[src/rtl/note_pkg.sv]
// Shared types and constants for the note sequencer.
// Decode groups are seven codes wide, one pitch per code.
package note_pkg;

  typedef enum logic [2:0] {
    S_IDLE,
    S_FETCH,
    S_LOAD,
    S_WAIT_KEY,
    S_SOUND,
    S_GAP,
    S_DONE
  } state_t;

  localparam logic [1:0] OCT_LOW  = 2'd0;
  localparam logic [1:0] OCT_MID  = 2'd1;
  localparam logic [1:0] OCT_HIGH = 2'd2;

  typedef enum logic [1:0] {
    DUR_4,
    DUR_8,
    DUR_16
  } dur_t;

  localparam logic [5:0] BASE_M8  = 6'd1;
  localparam logic [5:0] BASE_M4  = 6'd8;
  localparam logic [5:0] BASE_M16 = 6'd15;
  localparam logic [5:0] BASE_L8  = 6'd22;
  localparam logic [5:0] BASE_L4  = 6'd29;
  localparam logic [5:0] BASE_L16 = 6'd36;
  localparam logic [5:0] BASE_H8  = 6'd43;
  localparam logic [5:0] BASE_H4  = 6'd50;
  localparam logic [5:0] BASE_H16 = 6'd57;

  // 7-bit compare so the top group (57..63) does not wrap
  function automatic logic in_grp(
    input logic [5:0] c,
    input logic [5:0] b
  );
    return ({1'b0, c} >= {1'b0, b}) &&
           ({1'b0, c} < ({1'b0, b} + 7'd7));
  endfunction

  function automatic logic [2:0] grp_pitch(
    input logic [5:0] c,
    input logic [5:0] b
  );
    logic [5:0] d;
    d = c - b + 6'd1;
    return d[2:0];
  endfunction

endpackage

[src/rtl/note_decode.sv]
// Note code to pitch/octave/duration decoder.
// Pure combinational; also used by the free-play LED path.
module note_decode
  import note_pkg::*;
(
  input  logic [5:0] code,
  output logic [2:0] pitch,
  output logic [1:0] octave,
  output dur_t       dur
);

  always_comb begin
    pitch  = 3'd0;
    octave = OCT_LOW;
    dur    = DUR_8;
    unique case (1'b1)
      (code == 6'd0): begin
        pitch  = 3'd0;
      end
      in_grp(code, BASE_M8): begin
        pitch  = grp_pitch(code, BASE_M8);
        octave = OCT_MID;
        dur    = DUR_8;
      end
      in_grp(code, BASE_M4): begin
        pitch  = grp_pitch(code, BASE_M4);
        octave = OCT_MID;
        dur    = DUR_4;
      end
      in_grp(code, BASE_M16): begin
        pitch  = grp_pitch(code, BASE_M16);
        octave = OCT_MID;
        dur    = DUR_16;
      end
      in_grp(code, BASE_L8): begin
        pitch  = grp_pitch(code, BASE_L8);
        octave = OCT_LOW;
        dur    = DUR_8;
      end
      in_grp(code, BASE_L4): begin
        pitch  = grp_pitch(code, BASE_L4);
        octave = OCT_LOW;
        dur    = DUR_4;
      end
      in_grp(code, BASE_L16): begin
        pitch  = grp_pitch(code, BASE_L16);
        octave = OCT_LOW;
        dur    = DUR_16;
      end
      in_grp(code, BASE_H8): begin
        pitch  = grp_pitch(code, BASE_H8);
        octave = OCT_HIGH;
        dur    = DUR_8;
      end
      in_grp(code, BASE_H4): begin
        pitch  = grp_pitch(code, BASE_H4);
        octave = OCT_HIGH;
        dur    = DUR_4;
      end
      in_grp(code, BASE_H16): begin
        pitch  = grp_pitch(code, BASE_H16);
        octave = OCT_HIGH;
        dur    = DUR_16;
      end
      default: begin
        pitch  = 3'd0;
      end
    endcase
  end

endmodule

[src/rtl/note_sequencer.sv]
// Song playback controller: walks the note ROM, times each note,
// and in learn mode waits for the matching key before sounding.
module note_sequencer
  import note_pkg::*;
#(
  parameter int IDX_W     = 8,
  parameter int TICK_DIV  = 500000,
  parameter int DUR_Q     = 40,
  parameter int GAP_TICKS = 2
) (
  input  logic               clk,
  input  logic               reset,
  input  logic               start,
  input  logic               stop,
  input  logic               pause,
  input  logic               learn,
  input  logic [1:0]         song_sel,
  input  logic [IDX_W-1:0]   song_len,
  output logic [IDX_W+1:0]   rom_addr,
  input  logic [5:0]         rom_data,
  input  logic               key_valid,
  input  logic [2:0]         key_pitch,
  input  logic [1:0]         key_oct,
  output logic               busy,
  output logic               sound_en,
  output logic [2:0]         pitch,
  output logic [1:0]         octave,
  output logic [IDX_W-1:0]   index,
  output logic               wait_key,
  output logic               done,
  output logic [7:0]         hits,
  output logic [7:0]         misses
);

  localparam int PRE_W = $clog2(TICK_DIV + 1);
  localparam int TCK_W = $clog2(DUR_Q + 1);
  localparam logic [PRE_W-1:0] PRE_LAST = PRE_W'(TICK_DIV - 1);
  localparam logic [TCK_W-1:0] L_Q4  = TCK_W'(DUR_Q - GAP_TICKS - 1);
  localparam logic [TCK_W-1:0] L_Q8  = TCK_W'(DUR_Q / 2 - GAP_TICKS - 1);
  localparam logic [TCK_W-1:0] L_Q16 = TCK_W'(DUR_Q / 4 - GAP_TICKS - 1);
  localparam logic [TCK_W-1:0] L_GAP = TCK_W'(GAP_TICKS - 1);

  state_t             state;
  logic [1:0]         song_q;
  logic [IDX_W-1:0]   len_q;
  logic               learn_q;
  dur_t               dur_q;
  logic [PRE_W-1:0]   pre;
  logic [TCK_W-1:0]   tcnt;
  logic [TCK_W-1:0]   last;
  logic               tick;
  logic               phase_end;
  logic               key_hit;
  logic [IDX_W-1:0]   idx_nx;
  logic [2:0]         d_pitch;
  logic [1:0]         d_oct;
  dur_t               d_dur;

  note_decode u_dec (
    .code   (rom_data),
    .pitch  (d_pitch),
    .octave (d_oct),
    .dur    (d_dur)
  );

  always_comb begin
    last = L_GAP;
    if (state == S_SOUND) begin
      case (dur_q)
        DUR_4:   last = L_Q4;
        DUR_16:  last = L_Q16;
        default: last = L_Q8;
      endcase
    end
  end

  assign tick      = (pre == PRE_LAST);
  assign phase_end = tick && (tcnt == last);
  assign key_hit   = (key_pitch == pitch) && (key_oct == octave);
  assign idx_nx    = index + IDX_W'(1);

  always_ff @(posedge clk or negedge reset) begin
    if (!reset) begin
      state    <= S_IDLE;
      song_q   <= 2'd0;
      len_q    <= '0;
      learn_q  <= 1'b0;
      dur_q    <= DUR_8;
      pre      <= '0;
      tcnt     <= '0;
      rom_addr <= '0;
      busy     <= 1'b0;
      sound_en <= 1'b0;
      pitch    <= 3'd0;
      octave   <= OCT_LOW;
      index    <= '0;
      wait_key <= 1'b0;
      done     <= 1'b0;
      hits     <= 8'd0;
      misses   <= 8'd0;
    end else begin
      done <= 1'b0;
      if (stop) begin
        state    <= S_IDLE;
        busy     <= 1'b0;
        sound_en <= 1'b0;
        wait_key <= 1'b0;
        pitch    <= 3'd0;
        octave   <= OCT_LOW;
      end else begin
        case (state)
          S_IDLE: begin
            if (start) begin
              song_q  <= song_sel;
              len_q   <= song_len;
              learn_q <= learn;
              index   <= '0;
              hits    <= 8'd0;
              misses  <= 8'd0;
              busy    <= 1'b1;
              if (song_len == '0) begin
                state <= S_DONE;
                done  <= 1'b1;
              end else begin
                state    <= S_FETCH;
                rom_addr <= {song_sel, {IDX_W{1'b0}}};
              end
            end
          end
          S_FETCH: state <= S_LOAD;
          S_LOAD: begin
            pitch  <= d_pitch;
            octave <= d_oct;
            dur_q  <= d_dur;
            if (learn_q && d_pitch != 3'd0) begin
              state    <= S_WAIT_KEY;
              wait_key <= 1'b1;
            end else begin
              state    <= S_SOUND;
              sound_en <= (d_pitch != 3'd0) && !pause;
              pre      <= '0;
              tcnt     <= '0;
            end
          end
          S_WAIT_KEY: begin
            if (key_valid) begin
              if (key_hit) begin
                hits     <= (hits == 8'hFF) ? hits : hits + 8'd1;
                state    <= S_SOUND;
                wait_key <= 1'b0;
                sound_en <= !pause;
                pre      <= '0;
                tcnt     <= '0;
              end else begin
                misses <= (misses == 8'hFF) ? misses : misses + 8'd1;
              end
            end
          end
          S_SOUND: begin
            if (pause) begin
              sound_en <= 1'b0;
            end else if (phase_end) begin
              state    <= S_GAP;
              sound_en <= 1'b0;
              pre      <= '0;
              tcnt     <= '0;
            end else begin
              sound_en <= (pitch != 3'd0);
              if (tick) begin
                pre  <= '0;
                tcnt <= tcnt + TCK_W'(1);
              end else begin
                pre <= pre + PRE_W'(1);
              end
            end
          end
          S_GAP: begin
            if (!pause) begin
              if (phase_end) begin
                index <= idx_nx;
                if (idx_nx == len_q) begin
                  state <= S_DONE;
                  done  <= 1'b1;
                end else begin
                  state    <= S_FETCH;
                  rom_addr <= {song_q, idx_nx};
                end
              end else if (tick) begin
                pre  <= '0;
                tcnt <= tcnt + TCK_W'(1);
              end else begin
                pre <= pre + PRE_W'(1);
              end
            end
          end
          S_DONE: begin
            state  <= S_IDLE;
            busy   <= 1'b0;
            pitch  <= 3'd0;
            octave <= OCT_LOW;
          end
          default: state <= S_IDLE;
        endcase
      end
    end
  end

endmodule

[config.mk]
export PLATFORM = ihp-sg13g2
export DESIGN_NAME = note_sequencer
export DESIGN_NICKNAME = d
export VERILOG_FILES = /design/src/rtl/note_pkg.sv /design/src/rtl/note_decode.sv /design/src/rtl/note_sequencer.sv
export SDC_FILE = /design/constraint.sdc
export NUM_CORES = 1
export LEC_CHECK = 0
export ABC_AREA = 1
export ABC_CLOCK_PERIOD_IN_PS = 5700
export BUFFER_PORTS_ARGS = -buffer_cell sg13g2_buf_2
export CAP_MARGIN = 20
export CORE_MARGIN = 22
export CORE_UTILIZATION = 40
export CTS_BUF_LIST = sg13g2_buf_4 sg13g2_buf_8
export CTS_CLUSTER_SIZE = 5
export DETAILED_ROUTE_END_ITERATION = 6
export GPL_TIMING_DRIVEN = 1
export PLACE_DENSITY = 0.6
export SYNTH_ARGS = -nofsm -noshare
export SYNTH_HDL_FRONTEND = slang
export SYNTH_HIERARCHICAL = 1
export SYNTH_SLANG_ARGS = --single-unit
[constraint.sdc]
create_clock -name clk -period 5.7 [get_ports clk]
set_input_delay 1.14 -clock clk [delete_from_list [all_inputs] [get_ports clk]]
set_output_delay 1.14 -clock clk [all_outputs]
set_load 0.005 [all_outputs]
* Word-level counts from Yosys, hierarchy flattened *
Cells that the tools add are included.

word-level totals
  flip-flop bits (word level) = 84
  input bits = 28
  output and inout bits = 43
  logic and storage cells = 213

cells by class
  $add $sub $neg = 23
  magnitude comparators = 17
  equal/unequal tests = 36
  mux-type cells = 79
  bitwise operators = 1
  reductions and logical operators = 40

operators with widths
  cell                     count
  $mux W19                 8
  $pmux W19 S4             1
  $mux W8                  9
  $mux W6                  9
  $mux W10                 5
  $pmux W8 S2              3
  $mux W3                  12
  $add A3 B1 Y3 const B    9
  $ne A3 B3 Y1 const B     9
  $pmux W3 S9              1
  $ne A2 B2 Y1 const B     13
  $add A8 B1 Y8 const B    3
  $ge A6 B6 Y1 const B     4
  $lt A6 B6 Y1 const B     4
  $pmux W6 S4              1
  $pmux W10 S2             1
  $add A19 B1 Y19 const B  1
  $eq A19 B19 Y1 const B   1
  $mux W1                  18
  $pmux W3 S6              1
  $eq A8 B8 Y1 const B     2
  $reduce_bool A3 Y1       5
  $reduce_and A7 Y1        2
  $ge A6 B4 Y1 const B     2
  37 further kinds         72

* Logic depth before layout (Yosys ltp) *
Gate-level depths: netlist of the first run.

  word-level depth = 9
  depth in mapped cells = 21
  gate-level depth less buffers = 21

* Modules after synthesis *
The synthesis of the first run kept the hierarchy.

modules (own cells, without submodules)
  module          instances  cells an instance  area each (um^2)  sequential area each (um^2)
  note_sequencer  1          541                7983.2            4115.1
  note_decode     1          82                 705.8             0.0

* Worst setup path before layout of the first run *
No wires, ideal clock.

  path type = in2reg
  start point = input port rom_data[2]
  end point = register pre[18]
  setup time = 0.118 ns
  arrival time = 2.529 ns
  required time = 5.582 ns
  setup slack = 3.054 ns
  stages on the path = 18
  path buffers = 1
  cell sequence = nor3_2 nor2_2 nor2_2 nand3_1 nand2_1 nand2_1 nor3_1 inv_1 nand2_1 nor2b_1 inv_1 nand2_1 nor2_1 o21ai_1 buf_8 nor2_1 inv_1 nor2b_1

between the ends
  cells in the longest elaborated chain, start to end = 7
  elaborated cells between the ends (all ways) = 48
  those cells by class = 18 x add/sub; 17 x order compare; 1 x eq/ne; 1 x mux; 11 x reduce/logical

ends and longest elaborated chain
  what                                        RTL line               text
  start, declared                             note_sequencer.sv:20   input logic [5:0] rom_data,
  $ge A6 B6 Y1, or another cell as far along  note_pkg.sv:40         return ({1'b0, c} >= {1'b0, b}) &&
  $logic_and A1 B1 Y1                         note_pkg.sv:40
  $pmux W3 S9 *                               note_decode.sv:16      unique case (1'b1)
  via d_pitch[1]                              note_sequencer.sv:55   logic [2:0] d_pitch;
  $reduce_bool A3 Y1 *                        note_sequencer.sv:135  if (learn_q && d_pitch != 3'd0) begin
  $logic_and A1 B1 Y1 *                       note_sequencer.sv:135
  $ne A2 B2 Y1 (no source line) *             --
  $reduce_and A8 Y1 (no source line) *        --
  end signal, assigned                        note_sequencer.sv:173  pre <= pre + PRE_W'(1);
  end signal, assigned                        note_sequencer.sv:192  pre <= pre + PRE_W'(1);
  end, declared                               note_sequencer.sv:48   logic [PRE_W-1:0] pre;

The timed path passes the listed nets; every way through them passes the cells marked *.
A chain may end at the register's enable or synchronous reset.

* Worst setup path in the final report of the first run *
  start point = input port rom_data[1]
  end point = register pre[12]

Same word-level chain as after synthesis.

==> summary.txt, run 1 <==
Synth
  • Synth top area share: a little under half
  • Seq/Total Area, Yosys: 47.4%
  • FF+latch count, synth: 84
  • Synth area leader: dfrbpq_1
  • Most frequent cells after synthesis: nand2_1, inv_1, dfrbpq_1
  • Syn. warnings: 4
  • Area of the mapped netlist: slightly below 0.009 mm²
  • Synth unique cells: 31
  • Syn_area_per_cell: ~14 µm²
  • Synthesized Nets: 651
  • Main synth FF type: dfrbpq_1
  • Area contributors post-synth: dfrbpq_1, nand2_1, nor2_1
  • Post-Syn Instances: 623
  • Top-count cell post-synth: nand2_1

Detailed routing
  • Vias per inst: 5.82
  • Initial DRC count: 251
  • Detailed Route WL: ~16000 µm
  • Via count: 4269
  • DRC: 0
  • Post-DR wirelength/cell: 22.0 µm
  • Drt first pass iters: 4
  • Post-route ant nets: 0

Global route
  • Largest net degree at the start of global routing: 17
  • GRT Overall Usage: 6.15%
  • Vias in the first global route: 4319
  • Initial antenna violation count: 0
  • Global-route wire length before repair: about 26000 µm
  • Total grt overflow: 0

Timing
  • Setup Viol. Count Final: 0
  • Fin. Hold Viols: 0
  • Period Utilization, post-route: 55.4%
  • Final Critical Period: 3160 ps
  • Pins over their fanout limit: 1
  • Slew at the pin with the worst max-slew slack: 364 ps
  • Slew Limit Headroom: 85.5%
  • Setup WS post-layout: about 2500 ps
  • Fmax: 316 MHz
  • Final Skew: 3.42 ps
  • Setup_tns: 0 ps
  • Fin. max-slew vios: 0
  • RSZ-0062 raised after global routing: no

CTS
  • Hold_buf cts: 0
  • Root Driver: buf_8
  • CTS Buf Count: 17
  • Post-CTS Repair Setup Buffers: 0
  • H-Tree Depth: 4
  • Clock Path Buffers: 2
  • Worst-path clk slew: 30 ps
  • Worst skew pair latency: 230 ps
  • TritonCTS clock tree: done
  • PostCTS Resize Cnt: 0
  • Sink Count: between 80 and 90

Worst setup path
  • CP Launch Type: input port
  • Worst R2R Start: state[2]$_DFFE_PN0P_
  • Worst r2r dst: pre[3]$_DFFE_PN0P_
  • Worst reg2reg path depth: 11
  • Crit Path Max Fanout: 8
  • Worst setup endpoint: pre[12]$_DFFE_PN0P_
  • Worst setup path category: input port to register
  • Crit. Startpoint: rom_data[1]
  • R2r setup slk: 3540 ps
  • Setup crit end kind: register
  • WP data arrival: 3250 ps
  • WP data required: 5790 ps

Power and ir drop
  • Final Power: 1.67 mW
  • Pwr Density: 171 mW/mm²
  • Pleak: 738 nW
  • Worst IR drop on VDD: 3000 µV

Place
  • GPL Wtd Cong: approximately 0.52
  • Port Buf Inserts: 70
  • Setup slack at placement: 2310 ps
  • Detailed Place HPWL: 13000 µm
  • Post-placement cell count: ~700

Floorplan
  • Die Area: 0.0366 mm²
  • # Taps: 0
  • Die width: 191 µm
  • Die Ht: 191 µm
  • Ports: 71
  • CORE AREA: 0.0211 mm²
  • Initial core utilization: 41.2%
  • Row Count: 38

Finish
  • Fillers: between 1k and 1.5k
  • Finished Core Util: 46.4%
  • Nets: 752
  • Layout area overhead: 12.7%
  • Ant. Diodes: 0
  • Share of layout cells above drive strength 1: ~15%
  • Post-Layout Cell Count: 734

Min path
  • Min-delay worst type: register to register
  • Hold Crit Start: rom_addr[6]$_DFFE_PN0P_
  • WHS Path Cells: 2

Run status
  • Status: finished with violations
  • Failing checks: max-fanout violations

Run
  • Maxcap violations: 0
-- cell usage in the layout (no fill, tap or decap), types with 7 or more instances in the layout --
cell      instances
nand4_1          15
nand2_2           8
a21oi_1          30
buf_1            28
nor2b_1          16
o21ai_1          45
xnor2_1          13
nand2_1         123
inv_1           101
buf_8            17
nor2_1           77
buf_2            70
a221oi_1          7
nand3_1          35
dfrbpq_1         84
nor3_1           21
-- area by class of cell --
| cell class | count | area [µm²] | area share, % |
|---|---|---|---|
| Multi-Input combinational cell | 431 | 3870 | 39.5 |
| Clock inverter | 12 | 65.3 | 0.667 |
| Timing Repair Buffer | 98 | 838 | 8.56 |
| Inverter | 92 | 506 | 5.17 |
| Sequential cell | 84 | 4120 | 42.0 |
| Clock buffer | 17 | 401 | 4.09 |
-- stage by stage --
stage	hold slack, ps	instance area [µm²]
floorplan	264	8690
global placement	280	9330
detailed placement	284	9330
CTS	294	9800
global route	304	9800
finish	292	9800
-- worst max-delay path: stages --
cell      delay (ps)
buf_2            110
nor2_1            80
nor2b_1           90
nand2_1           90
nand3_1           90
nand2_1           60
nor3_1           100
nor2_1            70
nor3_1           110
inv_1             70
nand2_1           60
nor2b_1           60
inv_1             50
nand2_1           70
nor2_1            70
o21ai_1          140
inv_1            100
buf_1            150
buf_1            150
buf_1            170
nand2_1           90
a221oi_1         130
-- logic make-up after synthesis --
kind of cell | count (synthesis) | share of synthesized area (%)
DFF | 84 | 47.4
xor gates and xnor gates | 19 | 3.17
and+or+nand+nor | 317 | 30.1
buffers and inverters | 108 | 8.10
AOI/OAI and AO/OA | 89 | 9.98
muxes | 6 | 1.25
-- power by group --
part / switching [mW] / internal, mW
Combinational: 0.182 / 0.116
Clock: 0.157 / 0.223
Sequential: 0.0469 / 0.945
-- registers in the layout, indices dropped and copies added, names as in the netlist, 3 cells and up --
name and cells:
state 3, pre 19, rom_addr 10, misses 8, hits 8, len_q 8, index 8, pitch 3
tcnt 6
-- how the worst min path moves through the flow --
stage	slack, ps	to
3_5_place_dp	280	rom_addr[9]$_DFFE_PN0P_
2_1_floorplan	260	pre[16]$_DFFE_PN0P_
3_3_place_gp	280	song_q[0]$_DFFE_PN0P_
6_report	290	rom_addr[6]$_DFFE_PN0P_
5_1_grt	300	rom_addr[9]$_DFFE_PN0P_
4_1_cts	290	rom_addr[9]$_DFFE_PN0P_
-- routing by layer --
metal | vias to the layer above | wire, µm | track usage (%)
Metal5 | - | 0 | 0
Metal3 | 57 | 7060 | 9.48
Metal1 | 2283 | - | -
Metal4 | 0 | 267 | 0
Metal2 | 1929 | 8840 | 15.8
Power figures use the tool's default switching activity.
==> run 2: changes to the inputs <==
ABC_CLOCK_PERIOD_IN_PS = 3200   (was 5700)
clock period = 3.2 ns   (was 5.7 ns; I/O delays follow)
==> run 2 against run 1 <==
  * The run still ends with max-fanout violations unresolved
  * Highest routed layer is now Metal5
  * Critical endpoint unchanged
  * Die area did not move
  * Sequential power rose by 77%
  * Utilization fell by 0.10 points
  * Register-to-register slack got worse by 2400 ps
  * Cell area fell by 0.22%
==> summary.txt, run 2 (synthesized netlist as in run 1, its figures left out) <==
Floorplan
  • Die Area: 0.0366 mm² (unchanged)
  • Ports: 71 (unchanged)
  • Row Count: 38 (unchanged)
  • Die Ht: 191 µm (unchanged)
  • CORE AREA: 0.0211 mm² (unchanged)
  • # Taps: 0 (unchanged)
  • Die width: 191 µm (unchanged)
  • Initial core utilization: 41.2% (unchanged)

Timing
  • Final Skew: 3.68 ps (was 3.42 ps)
  • Slew at the pin with the worst max-slew slack: 342 ps (was 364 ps)
  • Setup_tns: 0 ps (unchanged)
  • Slew Limit Headroom: 86.3% (was 85.5%)
  • Setup Viol. Count Final: 0 (unchanged)
  • Final Critical Period: between 2000 and 3000 ps
  • Fin. Hold Viols: 0 (unchanged)
  • Fmax: 391 MHz
  • Fin. max-slew vios: 0 (unchanged)
  • RSZ-0062 raised after global routing: no (unchanged)
  • Period Utilization, post-route: 80.0%
  • Pins over their fanout limit: 1 (unchanged)
  • Setup WS post-layout: 640 ps (was 2540 ps)

CTS
  • Sink Count: 84 (unchanged)
  • Clock Path Buffers: 2 (unchanged)
  • CTS Buf Count: 17 (unchanged)
  • TritonCTS clock tree: done (unchanged)
  • Worst skew pair latency: 230 ps (about the same)
  • Post-CTS Repair Setup Buffers: 0 (unchanged)
  • H-Tree Depth: 4 (unchanged)
  • Root Driver: buf_8 (unchanged)
  • PostCTS Resize Cnt: 0 (unchanged)
  • Hold_buf cts: 0 (unchanged)
  • Worst-path clk slew: 30 ps (about the same)

Place
  • Port Buf Inserts: 70 (unchanged)
  • Post-placement cell count: 702 (was 705)
  • GPL Wtd Cong: 0.511 (was 0.516)
  • Placed inst area: 0.00931 mm² (was 0.00933 mm²)
  • Detailed Place HPWL: 13100 µm (was 13000 µm)
  • Setup slack at placement: 465 ps (was 2310 ps)

Finish
  • Largest registers: pre x19, rom_addr x10 (unchanged)
  • Commonest non-fill, non-tap cell in the layout: nand2_1 (unchanged)
  • Post-Layout Cell Count: 731 (was 734)
  • Max FFs per register: 19 (unchanged)
  • Final instance area: 0.00977 mm² (was 0.00980 mm²)
  • Share of layout cells above drive strength 1: 15.2% (was 15.1%)
  • Layout area overhead: 12.5% (was 12.7%)
  • Ant. Diodes: 0 (unchanged)
  • Nets: 749 (was 752)
  • Largest reg by FF count: pre (unchanged)
  • Most frequent cells in the layout: nand2_1, inv_1, dfrbpq_1, nor2_1, buf_2 (unchanged)

Worst setup path
  • CP Launch Type: input port (unchanged)
  • Worst setup path category: input port to register (unchanged)
  • Setup crit end kind: register (unchanged)
  • WP data required: 3290 ps (was 5790 ps)
  • WP data arrival: 2650 ps (was 3250 ps)
  • Crit Path Max Fanout: 8 (unchanged)

Power and ir drop
  • Sequential share of power: 59.4% (about the same)
  • Sw power: 0.684 mW (was 0.386 mW)
  • Pleak: 743 nW (was 738 nW)
  • Worst IR drop on VDD: 6620 µV (was 3000 µV)
  • Sw frac: 23.0% (was 23.1%)
  • Pwr Density: 304 mW/mm² (was 171 mW/mm²)
  • Final Power: 2.97 mW (was 1.67 mW)
  • Clock power frac: 22.7% (was 22.8%)
  • Part of the power in combinational logic: 17.9% (was 17.8%)
  • Internal power: 2.29 mW (was 1.28 mW)

Run status
  • Failing checks: max-fanout violations (unchanged)
  • Status: finished with violations (unchanged)

Detailed routing
  • Drt first pass iters: 5 (was 4)
  • Detailed Route WL: 16200 µm (about the same)
  • Initial DRC count: 171 (was 251)
  • Via count: 4308 (was 4269)
  • Vias per inst: 5.89 (was 5.82)
  • Post-DR wirelength/cell: 22.2 µm (was 22.0 µm)
  • DRC: 0 (unchanged)
  • Post-route ant nets: 0 (unchanged)

Global route
  • Initial antenna violation count: 0 (unchanged)
  • Global-route wire length before repair: 26100 µm (was 26200 µm)
  • GRT Overall Usage: 6.12% (was 6.15%)
  • Largest net degree at the start of global routing: 17 (unchanged)
  • Total grt overflow: 0 (unchanged)
  • Vias in the first global route: 4386 (was 4319)

Min path
  • Min-delay worst type: register to register (unchanged)

Run
  • Maxcap violations: 0 (unchanged)
run 2: cell types whose count changed in the layout (fill, tap and decap cells not counted):
| cell | change |
|---|---|
| buf_1 | -3 |
run 2: path summary, 6_finish.rpt:
check / startpoint / endpoint / slack (ps) / cells past startpoint
setup / recovery: rom_data[1] / pre[12]$_DFFE_PN0P_ / 640 / 20
min in group asynchronous: reset / len_q[5]$_DFFE_PN0P_ / 670 / 1
max in group asynchronous: reset / rom_addr[8]$_DFFE_PN0P_ / 1750 / 4
hold reg to reg: rom_addr[4]$_DFFE_PN0P_ / rom_addr[4]$_DFFE_PN0P_ / 290 / 2
setup reg to reg: state[2]$_DFFE_PN0P_ / pre[11]$_DFFE_PN0P_ / 1120 / 11
hold / removal: rom_addr[4]$_DFFE_PN0P_ / rom_addr[4]$_DFFE_PN0P_ / 290 / 2
run 2: layout make-up:
class	instances	area [µm²]
sequential	84	4120
multi-input combinational	431	3870
clock inverter	12	65.3
fill	1310	11300
clock buffer	17	401
timing repair buffer	95	816
inverter	92	506
run 2: power groups by stage:
| stage | clock network (mW) | registers (mW) | logic, mW |
|---|---|---|---|
| after CTS | 0.694 | 1.76 | 0.536 |
| after detailed placement | 0 | 1.78 | 0.533 |
| after floorplan | 0 | 1.76 | 0.395 |
| after global placement | 0 | 1.78 | 0.523 |
| final | 0.675 | 1.76 | 0.532 |
| after global routing | 0.734 | 1.78 | 0.599 |
run 2: per-stage QoR:
stage / utilization (%) / hold WS (ps)
finish: 46.3 / 290
global route: 46.3 / 309
CTS: 46.3 / 294
detailed placement: 44.1 / 283
global placement: 44.1 / 281
floorplan: - / 264
run 2: critical path, stage by stage:
cell,delay [ps]
buf_2,110
nor2_1,70
nor2b_1,90
nand2_1,80
nand3_1,90
nand2_1,80
nor3_1,120
nor2_1,70
nor3_1,110
inv_1,70
nand2_1,60
nor2b_1,70
inv_1,50
nand2_1,80
nor2_1,70
o21ai_1,160
inv_1,190
buf_1,200
nand2_1,100
a221oi_1,130
run 2: routing by layer:
metal   wire length [µm]  global-route usage [%]  up-vias
Metal5                19                       0        -
Metal4               485                       0        2
Metal3              7110                    9.70       82
Metal2              8590                    15.4     1936
Metal1                 -                       -     2288
==> run 3: changes to the inputs <==
ABC_AREA = 0   (was 1)
ABC_CLOCK_PERIOD_IN_PS = 2200   (was 3200)
PLACE_DENSITY = 0.61   (was 0.6)
clock period = 2.2 ns   (was 3.2 ns; I/O delays follow)
==> run 3 against run 2 <==
  * The run still ends with max-fanout violations unresolved
  * Flip-flop and latch count stayed put
  * Synthesized cell count is 3.4% higher
  * Total power is 45% higher
  * Non-clock buffer count is 34 higher
  * Count of clock-buffer cells in the layout stayed put
  * Sequential power is 41% higher
  * Worst setup slack worse by 330 ps
  * Utilization is 2.2 points lower
  * Largest cell class is now multi-input combinational cells
  * Highest routed layer unchanged
==> summary.txt, run 3 <==
Run status
  • Status: finished with violations (unchanged)
  • Failing checks: max-fanout violations (unchanged)

Synth
  • Syn. warnings: 4 (unchanged)
  • Seq/Total Area, Yosys: 41.9% (was 47.4%)
  • Most frequent cells after synthesis: o21ai_1, dfrbpq_1, nand2_1 (was nand2_1, inv_1, dfrbpq_1)
  • Main synth FF type: dfrbpq_1 (unchanged)
  • Syn_area_per_cell: 15.3 µm² (was 13.9 µm²)
  • Synth unique cells: 36 (was 31)
  • FF+latch count, synth: 84 (unchanged)
  • Area contributors post-synth: dfrbpq_1, o21ai_1, a21oi_1 (was dfrbpq_1, nand2_1, nor2_1)
  • Synth area leader: dfrbpq_1 (unchanged)
  • Synthesized Nets: 672 (was 651)
  • Top-count cell post-synth: o21ai_1 (was nand2_1)
  • Post-Syn Instances: 644 (was 623)
  • Area of the mapped netlist: 0.00983 mm² (was 0.00869 mm²)
  • Synth top area share: 41.9% (was 47.4%)

Finish
  • Largest registers: pre x19, rom_addr x10 (unchanged)
  • Fillers: 1497 (was 1310)
  • Share of layout cells above drive strength 1: 14.9% (was 15.2%)
  • Reg area: 0.00412 mm² (unchanged)
  • Commonest non-fill, non-tap cell in the layout: o21ai_1 (was nand2_1)
  • Ant. Diodes: 0 (unchanged)
  • Largest reg by FF count: pre (unchanged)
  • Max FFs per register: 19 (unchanged)
  • Most frequent cells in the layout: o21ai_1, dfrbpq_1, buf_2, buf_1, nand2_1 (was nand2_1, inv_1, dfrbpq_1, nor2_1, buf_2)
  • Footprint of the multi-input gates: 0.00492 mm² (was 0.00387 mm²)
  • Nets: 768 (was 749)
  • Layout area overhead: 8.96% (was 12.5%)

Timing
  • Final Critical Period: 1890 ps
  • Pins over their fanout limit: 1 (unchanged)
  • Slew Limit Headroom: 83.7% (was 86.3%)
  • Setup_tns: 0 ps (unchanged)
  • Fmax: 529 MHz
  • Period Utilization, post-route: 85.9%
  • Final Skew: 5.66 ps (was 3.68 ps)
  • Fin. max-slew vios: 0 (unchanged)
  • RSZ-0062 raised after global routing: no (unchanged)
  • Setup Viol. Count Final: 0 (unchanged)
  • Hold WS: 304 ps (was 290 ps)
  • Fin. Hold Viols: 0 (unchanged)
  • Slew at the pin with the worst max-slew slack: 408 ps (was 342 ps)

Detailed routing
  • DRC: 0 (unchanged)
  • Metal3 Routed Length: 9160 µm (was 7110 µm)
  • Detailed Route WL: 20000 µm (was 16200 µm)
  • Post-DR wirelength/cell: 26.6 µm (was 22.2 µm)
  • Vias per inst: 6.70 (was 5.89)
  • Wl on Metal2: 10100 µm (was 8590 µm)
  • DR WL Metal4: 723 µm (was 485 µm)
  • Drt first pass iters: 7 (was 5)
  • Via count: 5023 (was 4308)
  • Post-route ant nets: 0 (unchanged)
  • Initial DRC count: 318 (was 171)

Power and ir drop
  • Sequential share of power: 57.6% (was 59.4%)
  • Sw power: 1.00 mW (was 0.684 mW)
  • Worst IR drop on VDD: 12600 µV (was 6620 µV)
  • Pwr Density: 402 mW/mm² (was 304 mW/mm²)
  • Internal power: 3.30 mW (was 2.29 mW)
  • Clock power frac: 23.2% (was 22.7%)
  • Pleak: 893 nW (was 743 nW)
  • Part of the power in combinational logic: 19.2% (was 17.9%)
  • Sw frac: 23.3% (was 23.0%)

Floorplan
  • Die Area: 0.0403 mm² (was 0.0366 mm²)
  • CORE AREA: 0.0243 mm² (was 0.0211 mm²)
  • # Taps: 0 (unchanged)
  • Initial core utilization: 40.5% (was 41.2%)
  • Ports: 71 (unchanged)
  • Die Ht: 201 µm (was 191 µm)
  • Die width: 201 µm (was 191 µm)
  • Row Count: 41 (was 38)

Worst setup path
  • Setup crit end kind: register (unchanged)
  • CP Cell Sequence: buf_2 > buf_1 > nand3_1 > a22oi_1 > nor2_1 > nor3_1 > or3_1 > nand3_1 > nand2_1 > or3_1 > a21o_1 > buf_1 > o21ai_1 > o21ai_1 (was buf_2 > nor2_1 > nor2b_1 > nand2_1 > nand3_1 > nand2_1 > nor3_1 > nor2_1 > nor3_1 > inv_1 > nand2_1 > nor2b_1 > inv_1 > nand2_1 > nor2_1 > o21ai_1 > inv_1 > buf_1 > nand2_1 > a221oi_1)
  • CP Launch Type: input port (unchanged)
  • Worst path slowest cell: a21o_1 (was buf_1)
  • Largest stage delay on the critical path: 170 ps (was 200 ps)
  • WP data required: 2300 ps (was 3290 ps)
  • WP data arrival: 1990 ps (was 2650 ps)
  • Crit Path Max Fanout: 7 (was 8)
  • Worst setup path category: input port to register (unchanged)

Run
  • Maxcap violations: 0 (unchanged)

Global route
  • Largest net degree at the start of global routing: 17 (unchanged)
  • Global-route wire length before repair: 31500 µm (was 26100 µm)
  • Total grt overflow: 0 (unchanged)
  • GRT Overall Usage: 6.77% (was 6.12%)
  • Vias in the first global route: 4941 (was 4386)
  • Initial antenna violation count: 0 (unchanged)

CTS
  • TritonCTS clock tree: done (unchanged)
  • Worst-path clk slew: 30 ps (about the same)
  • H-Tree Depth: 4 (unchanged)
  • Hold_buf cts: 0 (unchanged)
  • Post-CTS Repair Setup Buffers: 0 (unchanged)
  • Worst skew pair latency: 240 ps (was 230 ps)
  • Clock Path Buffers: 2 (unchanged)
  • PostCTS Resize Cnt: 0 (unchanged)
  • CTS Buf Count: 17 (unchanged)
  • Sink Count: 84 (unchanged)
  • Root Driver: buf_8 (unchanged)

Place
  • GPL Wtd Cong: 0.520 (was 0.511)
  • Detailed Place HPWL: 15600 µm (was 13100 µm)
  • Port Buf Inserts: 70 (unchanged)

Min path
  • Min-delay worst type: register to register (unchanged)
-- run 3: cell types whose count changed after synthesis, sizes merged, moves of 12 or more --
cell,delta
o21ai,+47
nor2,-32
or2,+14
and2,+17
mux2,+14
buf,+36
inv,-74
nand2b,+18
nor4,+22
nand2,-83
a21oi,+14
nand3,-12
-- run 3: cell type report --
type	count	share of cell area, %
multi-input cells	490	46.0
repair buffers	129	10.3
flip-flops and latches	84	38.4
inverters	18	0.932
clock buffers	17	3.75
clock inverters	12	0.610
-- run 3: final timing paths --
path,to,start,cells past startpoint,slack [ps]
setup / recovery,pre[2]$_DFFE_PN0P_,rom_data[4],14,310
max in group asynchronous,tcnt[1]$_DFFE_PN0P_,reset,3,1180
hold reg to reg,dur_q[0]$_DFFE_PN1P_,dur_q[0]$_DFFE_PN1P_,2,300
setup reg to reg,rom_addr[1]$_DFFE_PN0P_,state[1]$_DFFE_PN0P_,9,380
min in group asynchronous,pre[18]$_DFFE_PN0P_,reset,1,440
hold / removal,dur_q[0]$_DFFE_PN1P_,dur_q[0]$_DFFE_PN1P_,2,300
-- run 3: power by group through the flow --
| stage | Sequential, mW | Clock (mW) | Combinational (mW) |
|---|---|---|---|
| 5_1_grt | 2.50 | 1.07 | 0.926 |
| 6_report | 2.48 | 1.00 | 0.826 |
| 2_1_floorplan | 2.46 | 0 | 0.638 |
| 3_5_place_dp | 2.50 | 0 | 0.823 |
| 4_1_cts | 2.48 | 1.02 | 0.825 |
| 3_3_place_gp | 2.49 | 0 | 0.809 |
-- run 3: layer usage --
metal,part of all wire [%],GRT usage [%],up-vias
Metal1,-,-,2538
Metal2,50,16.7,2329
Metal3,46,11.0,152
Metal4,3.6,0.0560,4
Metal5,0.15,0,-
-- run 3: cells by family (layout without fill, tap and decap cells) --
logic type / Yosys count / in the layout / synth area share [%]
flip-flops: 84 / 84 / 41.9
AO/OA/AOI/OAI: 164 / 164 / 16.4
multiplexers: 20 / 20 / 3.69
AND/OR/NAND/NOR: 289 / 289 / 27.5
XOR/XNOR: 17 / 17 / 2.51
buffers and inverters: 70 / 176 / 8.01
-- run 3: worst max-delay path: cells and delay by family --
kind	cells	cell delay (ps)
simple gates	7	730
buf+inv	3	410
compound gates	4	420
-- run 3: per-stage QoR --
stage / worst slack (ps) / power [mW] / utilization, % / cell area, µm² / std cells
finish: 309 / 4.30 / 44.1 / 10700 / 750
global route: 188 / 4.50 / 44.1 / 10700 / 750
CTS: 350 / 4.32 / 44.1 / 10700 / 750
detailed placement: 96.4 / 3.32 / 42.2 / 10200 / 721
global placement: 152 / 3.30 / 42.2 / 10200 / 721
floorplan: 348 / 3.10 / - / 9830 / 644
